## config.mk

```make
export PLATFORM = asap7
export DESIGN_NAME = dtm_dmi
export DESIGN_NICKNAME = d
export VERILOG_FILES = /design/src/rtl/dtm_pkg.sv /design/src/rtl/dtm_shift_reg.sv /design/src/rtl/dtm_dmi.sv
export SDC_FILE = /design/constraint.sdc
export NUM_CORES = 1
export LEC_CHECK = 0
export ABC_AREA = 0
export BUFFER_PORTS_ARGS = -buffer_cell BUFx2_ASAP7_75t_R
export CAP_MARGIN = 20
export CORE_UTILIZATION = 31
export CORNER = TC
export DETAILED_ROUTE_END_ITERATION = 8
export PLACE_DENSITY = 0.58
export SLEW_MARGIN = 10
export SYNTH_ARGS = -nofsm -noshare
export SYNTH_HDL_FRONTEND = slang
export SYNTH_SLANG_ARGS = --single-unit
```

## constraint.sdc

```tcl
# times in ps, capacitances in fF
create_clock -name i_tck -period 230 [get_ports i_tck]
set_input_delay 23 -clock i_tck [delete_from_list [all_inputs] [get_ports i_tck]]
set_output_delay 23 -clock i_tck [all_outputs]
set_load 10 [all_outputs]
```

## src/rtl/dtm_pkg.sv

```systemverilog
// dtm_pkg: shared definitions for the JTAG DTM register block.
//   - DMI request op and response status encodings
//   - dtmcs field bit positions and a helper that assembles the capture word
//   - DMI handshake FSM state encoding
package dtm_pkg;

  // DMI request ops (dmi.op written by the debugger)
  localparam logic [1:0] DMI_OP_NOP   = 2'd0;
  localparam logic [1:0] DMI_OP_READ  = 2'd1;
  localparam logic [1:0] DMI_OP_WRITE = 2'd2;

  // DMI response status (also the sticky error encoding)
  localparam logic [1:0] DMI_RSP_OK     = 2'd0;
  localparam logic [1:0] DMI_RSP_FAILED = 2'd2;
  localparam logic [1:0] DMI_RSP_BUSY   = 2'd3;

  localparam int DTMCS_W             = 32;
  localparam int DTMCS_HARDRESET_BIT = 17;
  localparam int DTMCS_DMIRESET_BIT  = 16;
  localparam int DTMCS_IDLE_LSB      = 12;
  localparam int DTMCS_STAT_LSB      = 10;
  localparam int DTMCS_ABITS_LSB     = 4;
  localparam int DTMCS_VERSION_LSB   = 0;

  typedef enum logic [1:0] {
    ST_IDLE = 2'd0,
    ST_REQ  = 2'd1,
    ST_WAIT = 2'd2
  } dmi_state_e;

  function automatic logic [DTMCS_W-1:0] dtmcs_word(input logic [2:0] idle,
                                                    input logic [1:0] stat,
                                                    input logic [5:0] abits,
                                                    input logic [3:0] version);
    logic [DTMCS_W-1:0] w;
    w = '0;
    w[DTMCS_IDLE_LSB    +: 3] = idle;
    w[DTMCS_STAT_LSB    +: 2] = stat;
    w[DTMCS_ABITS_LSB   +: 6] = abits;
    w[DTMCS_VERSION_LSB +: 4] = version;
    return w;
  endfunction

endpackage

```

## src/rtl/dtm_shift_reg.sv

```systemverilog
// dtm_shift_reg: JTAG data register with parallel capture and LSB-first shift.
//   clk_i       - TCK
//   rst_i       - synchronous active-high reset (clears the register)
//   capture_i   - load cap_val_i
//   shift_i     - shift right one bit, tdi_i enters the MSB
//   tdi_i       - serial input
//   cap_val_i   - parallel capture value
//   q_o         - register contents (bit 0 feeds TDO)
module dtm_shift_reg #(
  parameter int WIDTH = 32
) (
  input  logic             clk_i,
  input  logic             rst_i,
  input  logic             capture_i,
  input  logic             shift_i,
  input  logic             tdi_i,
  input  logic [WIDTH-1:0] cap_val_i,
  output logic [WIDTH-1:0] q_o
);

  logic [WIDTH-1:0] sr_q;

  always_ff @(posedge clk_i) begin
    if (rst_i) begin
      sr_q <= '0;
    end else if (capture_i) begin
      sr_q <= cap_val_i;
    end else if (shift_i) begin
      sr_q <= {tdi_i, sr_q[WIDTH-1:1]};
    end
  end

  assign q_o = sr_q;

endmodule

```

## src/rtl/dtm_dmi.sv

```systemverilog
// dtm_dmi: JTAG DTM register block (dtmcs + dmi) in the TCK domain.
//   i_tck, i_rst                    - clock, synchronous active-high reset
//   i_capture/i_shift/i_update      - TAP strobes
//   i_sel_dtmcs/i_sel_dmi           - IR selects
//   i_tdi/o_tdo                     - serial data (o_tdo on falling edge)
//   o_req_*/i_req_ready             - DMI request toward the Debug Module
//   i_rsp_*                         - DMI response from the Debug Module
//   o_dmi_hardreset                 - one-cycle DM bus reset pulse
//
// state   | meaning
// IDLE    | no transaction outstanding
// REQ     | request presented, waiting for i_req_ready
// WAIT    | request accepted, waiting for i_rsp_valid
module dtm_dmi
  import dtm_pkg::*;
#(
  parameter int ABITS   = 7,
  parameter int IDLE    = 1,
  parameter int VERSION = 1
) (
  input  logic             i_tck,
  input  logic             i_rst,
  input  logic             i_capture,
  input  logic             i_shift,
  input  logic             i_update,
  input  logic             i_sel_dtmcs,
  input  logic             i_sel_dmi,
  input  logic             i_tdi,
  output logic             o_tdo,
  output logic             o_req_valid,
  input  logic             i_req_ready,
  output logic [ABITS-1:0] o_req_addr,
  output logic [31:0]      o_req_data,
  output logic [1:0]       o_req_op,
  input  logic             i_rsp_valid,
  input  logic [31:0]      i_rsp_data,
  input  logic [1:0]       i_rsp_op,
  output logic             o_dmi_hardreset
);

  localparam int DmiW = ABITS + 34;

  dmi_state_e       state_q, state_d;
  logic [1:0]       sticky_q, sticky_d;
  logic [ABITS-1:0] addr_q, addr_d;
  logic [31:0]      wdata_q, wdata_d;
  logic [31:0]      rdata_q, rdata_d;
  logic [1:0]       op_q, op_d;
  logic             hardreset_q;
  logic             tdo_q;

  logic [DTMCS_W-1:0] dtmcs_sr, dtmcs_cap;
  logic [DmiW-1:0]    dmi_sr, dmi_cap;
  logic [1:0]         dmi_cap_op;
  logic [ABITS-1:0]   upd_addr;
  logic [31:0]        upd_data;
  logic [1:0]         upd_op;

  logic cap_dtmcs, shift_dtmcs, upd_dtmcs;
  logic cap_dmi, shift_dmi, upd_dmi;
  logic busy, dmireset, hardreset;

  assign cap_dtmcs   = i_capture && i_sel_dtmcs;
  assign shift_dtmcs = i_shift   && i_sel_dtmcs;
  assign upd_dtmcs   = i_update  && i_sel_dtmcs;
  assign cap_dmi     = i_capture && i_sel_dmi;
  assign shift_dmi   = i_shift   && i_sel_dmi;
  assign upd_dmi     = i_update  && i_sel_dmi;

  assign busy      = (state_q != ST_IDLE);
  assign hardreset = upd_dtmcs && dtmcs_sr[DTMCS_HARDRESET_BIT];
  assign dmireset  = upd_dtmcs && dtmcs_sr[DTMCS_DMIRESET_BIT];

  assign dtmcs_cap = dtmcs_word(3'(IDLE), sticky_q, 6'(ABITS), 4'(VERSION));

  // A latched error takes precedence over the live busy indication.
  assign dmi_cap_op = (sticky_q != 2'd0) ? sticky_q :
                      busy               ? DMI_RSP_BUSY : DMI_RSP_OK;
  assign dmi_cap    = {addr_q, rdata_q, dmi_cap_op};

  assign {upd_addr, upd_data, upd_op} = dmi_sr;

  dtm_shift_reg #(.WIDTH(DTMCS_W)) u_dtmcs_sr (
    .clk_i     (i_tck),
    .rst_i     (i_rst),
    .capture_i (cap_dtmcs),
    .shift_i   (shift_dtmcs),
    .tdi_i     (i_tdi),
    .cap_val_i (dtmcs_cap),
    .q_o       (dtmcs_sr)
  );

  dtm_shift_reg #(.WIDTH(DmiW)) u_dmi_sr (
    .clk_i     (i_tck),
    .rst_i     (i_rst),
    .capture_i (cap_dmi),
    .shift_i   (shift_dmi),
    .tdi_i     (i_tdi),
    .cap_val_i (dmi_cap),
    .q_o       (dmi_sr)
  );

  always_comb begin
    state_d  = state_q;
    sticky_d = sticky_q;
    addr_d   = addr_q;
    wdata_d  = wdata_q;
    rdata_d  = rdata_q;
    op_d     = op_q;

    case (state_q)
      ST_REQ: begin
        if (i_req_ready) state_d = ST_WAIT;
      end
      ST_WAIT: begin
        if (i_rsp_valid) begin
          state_d = ST_IDLE;
          if (i_rsp_op == DMI_RSP_OK && op_q == DMI_OP_READ) rdata_d = i_rsp_data;
          if ((i_rsp_op == DMI_RSP_FAILED || i_rsp_op == DMI_RSP_BUSY) && sticky_q == 2'd0)
            sticky_d = i_rsp_op;
        end
      end
      default: ;
    endcase

    // Observing the dmi register mid-transaction means the debugger polled too fast.
    if (cap_dmi && busy && sticky_q == 2'd0) sticky_d = DMI_RSP_BUSY;

    if (upd_dmi && sticky_q == 2'd0) begin
      if (busy) begin
        sticky_d = DMI_RSP_BUSY;
      end else if (upd_op == DMI_OP_READ || upd_op == DMI_OP_WRITE) begin
        addr_d  = upd_addr;
        wdata_d = upd_data;
        op_d    = upd_op;
        state_d = ST_REQ;
      end
    end

    if (dmireset || hardreset) sticky_d = 2'd0;

    // Hardreset abandons the transaction; a response on the same edge is dropped.
    if (hardreset) begin
      state_d = ST_IDLE;
      rdata_d = rdata_q;
    end
  end

  always_ff @(posedge i_tck) begin
    if (i_rst) begin
      state_q     <= ST_IDLE;
      sticky_q    <= 2'd0;
      addr_q      <= '0;
      wdata_q     <= '0;
      rdata_q     <= '0;
      op_q        <= 2'd0;
      hardreset_q <= 1'b0;
    end else begin
      state_q     <= state_d;
      sticky_q    <= sticky_d;
      addr_q      <= addr_d;
      wdata_q     <= wdata_d;
      rdata_q     <= rdata_d;
      op_q        <= op_d;
      hardreset_q <= hardreset;
    end
  end

  // TDO changes on the falling edge so it is stable for the TAP's rising-edge sample.
  always_ff @(negedge i_tck) begin
    if (i_rst) begin
      tdo_q <= 1'b0;
    end else begin
      tdo_q <= i_sel_dmi ? dmi_sr[0] : dtmcs_sr[0];
    end
  end

  logic unused_dtmcs;
  assign unused_dtmcs = ^{dtmcs_sr[DTMCS_W-1:DTMCS_HARDRESET_BIT+1],
                          dtmcs_sr[DTMCS_DMIRESET_BIT-1:0]};

  assign o_tdo           = tdo_q;
  assign o_req_valid     = (state_q == ST_REQ);
  assign o_req_addr      = addr_q;
  assign o_req_data      = wdata_q;
  assign o_req_op        = op_q;
  assign o_dmi_hardreset = hardreset_q;

endmodule

```

==> impl_metrics.yaml <==
clocking:
  clock_sinks: 152
  path_clk_slew_ps: 17
  h-tree-depth: 4
  cts_buffers: 17
  worstSkewPairLatency_ps: 86
  root_buffer: "BUFx4"
  clockBufferDepth: 2
  cts_tree: "built"
logic_synthesis:
  ys.flop_type: "DFFHQNx1"
  synth_nets: 796
  synth.area.top_cells: "DFFHQNx1 45%, OA211x2 16%, NAND2x1 10%, INVx1 5.6%, AND3x1 4.0%"
  synth_top_area_cell: "DFFHQNx1"
  syn-cell-area_sq_um: 97.66
  synthCells: 752
  netlist-cell-type-count: 30
  ys_seq_elements: 152
  synth_xor_area_frac: 0.001642
  ys.warnings.count: 1
  synth-adder-area-share: 0
  synth_common_cells: "151 x DFFHQNx1, 136 x OA211x2, 125 x INVx1, 113 x NAND2x1, 49 x BUFx2"
  synth_comb_area_leader: "compound AO/OA/AOI/OAI gates"
  avgSynthCellArea_sq_um: 0.1299
  yosysSeqAreaShare: 0.4539
  yosysMostFrequentCell: "DFFHQNx1"
  ys_async_sr_fraction: 0
  synthSimpleGateAreaFrac: 0.1908
  yosysTopAreaCellShare: 0.4509
  synth_compound_area_frac: 0.2429
critical_path:
  cp_num_cells: 2
  worstPathRequired_ps: 207
  startpoint_type: "register"
  cp-endpoint: "o_tdo"
  r2r_cells: 5
  cp_num_buf_inv: 2
  crit_family: "flip-flops"
  critPathSlowestCell: "DFFLQNx1"
  worstPathMaxFanout: 1
  path_class: "reg2out"
  rr_endpoint: "rdata_q[23]$_SDFFE_PP0P_"
  cp-end-kind: "output pin"
  cp_cell_sequence: "INVx2 > BUFx6f"
  max_stage_delay_ps: 60
  reg2reg_from: "o_req_op[1]$_SDFFE_PP0P_"
  crit_start: "o_tdo$_SDFF_NP0_"
  arrival_ps: 297
  regToRegSetupSlack_ps: -35
route:
  firstDrtPassIters: 4
  wl_per_cell_microns: 2.014
  vias_per_cell: 6.718
  via_count: 7020
  antenna_left: 0
  drt_iter0_drc: 239
  wl_mm: 2.105
  drc_errors: 0
grt:
  grt_pass1_wl_mm: 3.226
  overflow: 0
  grt_pass1_vias: 6335
  grt_start_max_net_pins: 113
  grt_usage: 0.06510
placed_design:
  hpwl_mm: 1.280
  buffer_ports.inserted: 87
  dp_slack_ps: -20.33
  placed_area_sq_um: 107.1
  gp_congestion: 0.5452
floorplanning:
  start_util: 0.3142
  coreArea_sq_um: 310.8
  dieArea_sq_um: 390.0
  die_y_microns: 19.75
  ios: 88
  rows: 65
  die_w_microns: 19.75
timing:
  drv_slew: 0
  setup_ws_ps: -89.55
  finalHoldViolCount: 0
  fin_hold_ws_ps: 2.148
  tightestPinTransition_ps: 183.5
  setup_viol: 74
  rsz0062_at_grt: "true"
  max-slew-margin-rel: 0.4265
  finalClockSkew_ps: 5.720
cells_and_area:
  drive_gt1_frac: 0.4350
  diodes: 0
  nNetsFinal: 946
  syn_to_final_growth_pct: 25.16
  post-route-cell-area_sq_um: 122.2
power_and_ir_drop:
  p_switching_w: 0.0005406
  ir_worst_vdd_mv: 5.633
  cellPowerDensity_nw_per_um2: 16470
  clkPwrFrac: 0.426
  combPwrFrac: 0.143
  leakagePower_nw: 119.7
  pwr-share-seq: 0.430
  internal-power_w: 0.001472
  switching_share: 0.2685
worst_hold_path:
  hold_class: "in2reg"
flow_run:
  cap_violations: 0
outcome:
  status: "complete, but fails checks"
  violations: "setup timing"
## cell usage in the layout (no fill, tap or decap), types with 2 or more instances in the layout
master and n:
INVx1 119, BUFx3 31, AND3x1 44, BUFx4f 4
OR2x2 3, AO21x1 13, INVx6 2, DFFHQNx1 151
AO22x1 2, INVx5 2, OA211x2 136, AOI21x1 32
NAND2x2 12, AND2x4 2, OR3x1 33, INVx3 5
BUFx6f 26, CKINVDCx6p67 3, AND2x2 5, BUFx12f 6
BUFx2 126, AND3x4 2, INVx2 2, AO221x1 8
OAI21x1 2, AOI211x1 2, OR5x1 2, OA21x2 3
BUFx24 3, AOI221x1 2, NOR2x1 2, NAND2x1 101
BUFx10 18
## power groups by stage
stage          clock, W  sequential [W]  combinational (W)
2_1_floorplan         0        0.000889           0.000207
3_3_place_gp          0        0.000893           0.000254
3_5_place_dp          0        0.000892           0.000254
4_1_cts        0.000867        0.000866           0.000283
5_1_grt        0.000889        0.000868           0.000303
6_report       0.000858        0.000867           0.000288
## stage by stage
stage          power [W]  TNS (ps)  cells  utilization
2_1_floorplan   0.001097    -877.9    752            -
3_3_place_gp    0.001147    -887.9    949       0.3445
3_5_place_dp    0.001147    -932.3    949       0.3445
4_1_cts         0.002016     -1570   1040       0.3881
5_1_grt         0.002059     -2261   1045       0.3932
6_report        0.002013     -1816   1045       0.3932
## cell families (layout without fill, tap and decap cells)
logic type | Yosys count | after routing
and+or+nand+nor | 210 | 211
DFF | 152 | 152
xor gates and xnor gates | 1 | 1
buffers and inverters | 187 | 349
AOI/OAI and AO/OA | 202 | 202
## cell type report
class	count	area, sq um
clock buffers	23	5.205
repair buffers	192	17.61
well taps	130	3.791
flip-flops and latches	152	44.32
multi-input cells	414	43.80
clock inverters	9	1.881
inverters	125	5.613
fillers	1488	188.6
## per-layer routing
metal  routed length [microns]  up-vias  global-route usage
M1                           -     2838                   -
M2                         940     3818              0.1610
M3                         959      310              0.1199
M4                         165       54             0.02459
M5                          40        0             0.01284
M6                           0        0                   0
M7                           0        -                   0
## state kept, by name (all words and copies together), names as in the netlist
signal	count
o_dmi_hardreset	1
o_req_addr	7
o_req_data	32
o_req_op	2
o_tdo	1
rdata_q	32
state_q	2
sticky_q	2
u_dmi_sr.q_o	41
u_dtmcs_sr.q_o	32
## worst min path at each step
stage | startpoint | end | slack [ps] | cells past startpoint
after floorplan | i_req_ready | state_q[1]$_SDFF_PP0_ | 39 | 3
after global placement | u_dtmcs_sr.q_o[11]$_SDFFE_PP0P_ | u_dtmcs_sr.q_o[11]$_SDFFE_PP0P_ | 57 | 1
after detailed placement | u_dtmcs_sr.q_o[11]$_SDFFE_PP0P_ | u_dtmcs_sr.q_o[11]$_SDFFE_PP0P_ | 57 | 1
after CTS | i_update | o_dmi_hardreset$_SDFF_PP0_ | 0.3 | 4
after global routing | i_rsp_data[14] | rdata_q[14]$_SDFFE_PP0P_ | 0.4 | 4
final | i_tdi | u_dmi_sr.q_o[40]$_SDFFE_PP0P_ | 2 | 5
## repair_timing
action                                 CTS  global route
endpoints found under the hold margin   44             3
setup buffers                            3             3
pin swaps                               34             6
hold buffers                            44             3
setup endpoints to repair               76            82
cloned                                  12             1
resized for setup                       50            28
## tightest hold or removal path: stages
cell,delay (ps)
BUFx2,15
BUFx2,20
NOR2x1,12
OA21x2,21
AOI211x1,9
Power figures use the tool's default switching activity.
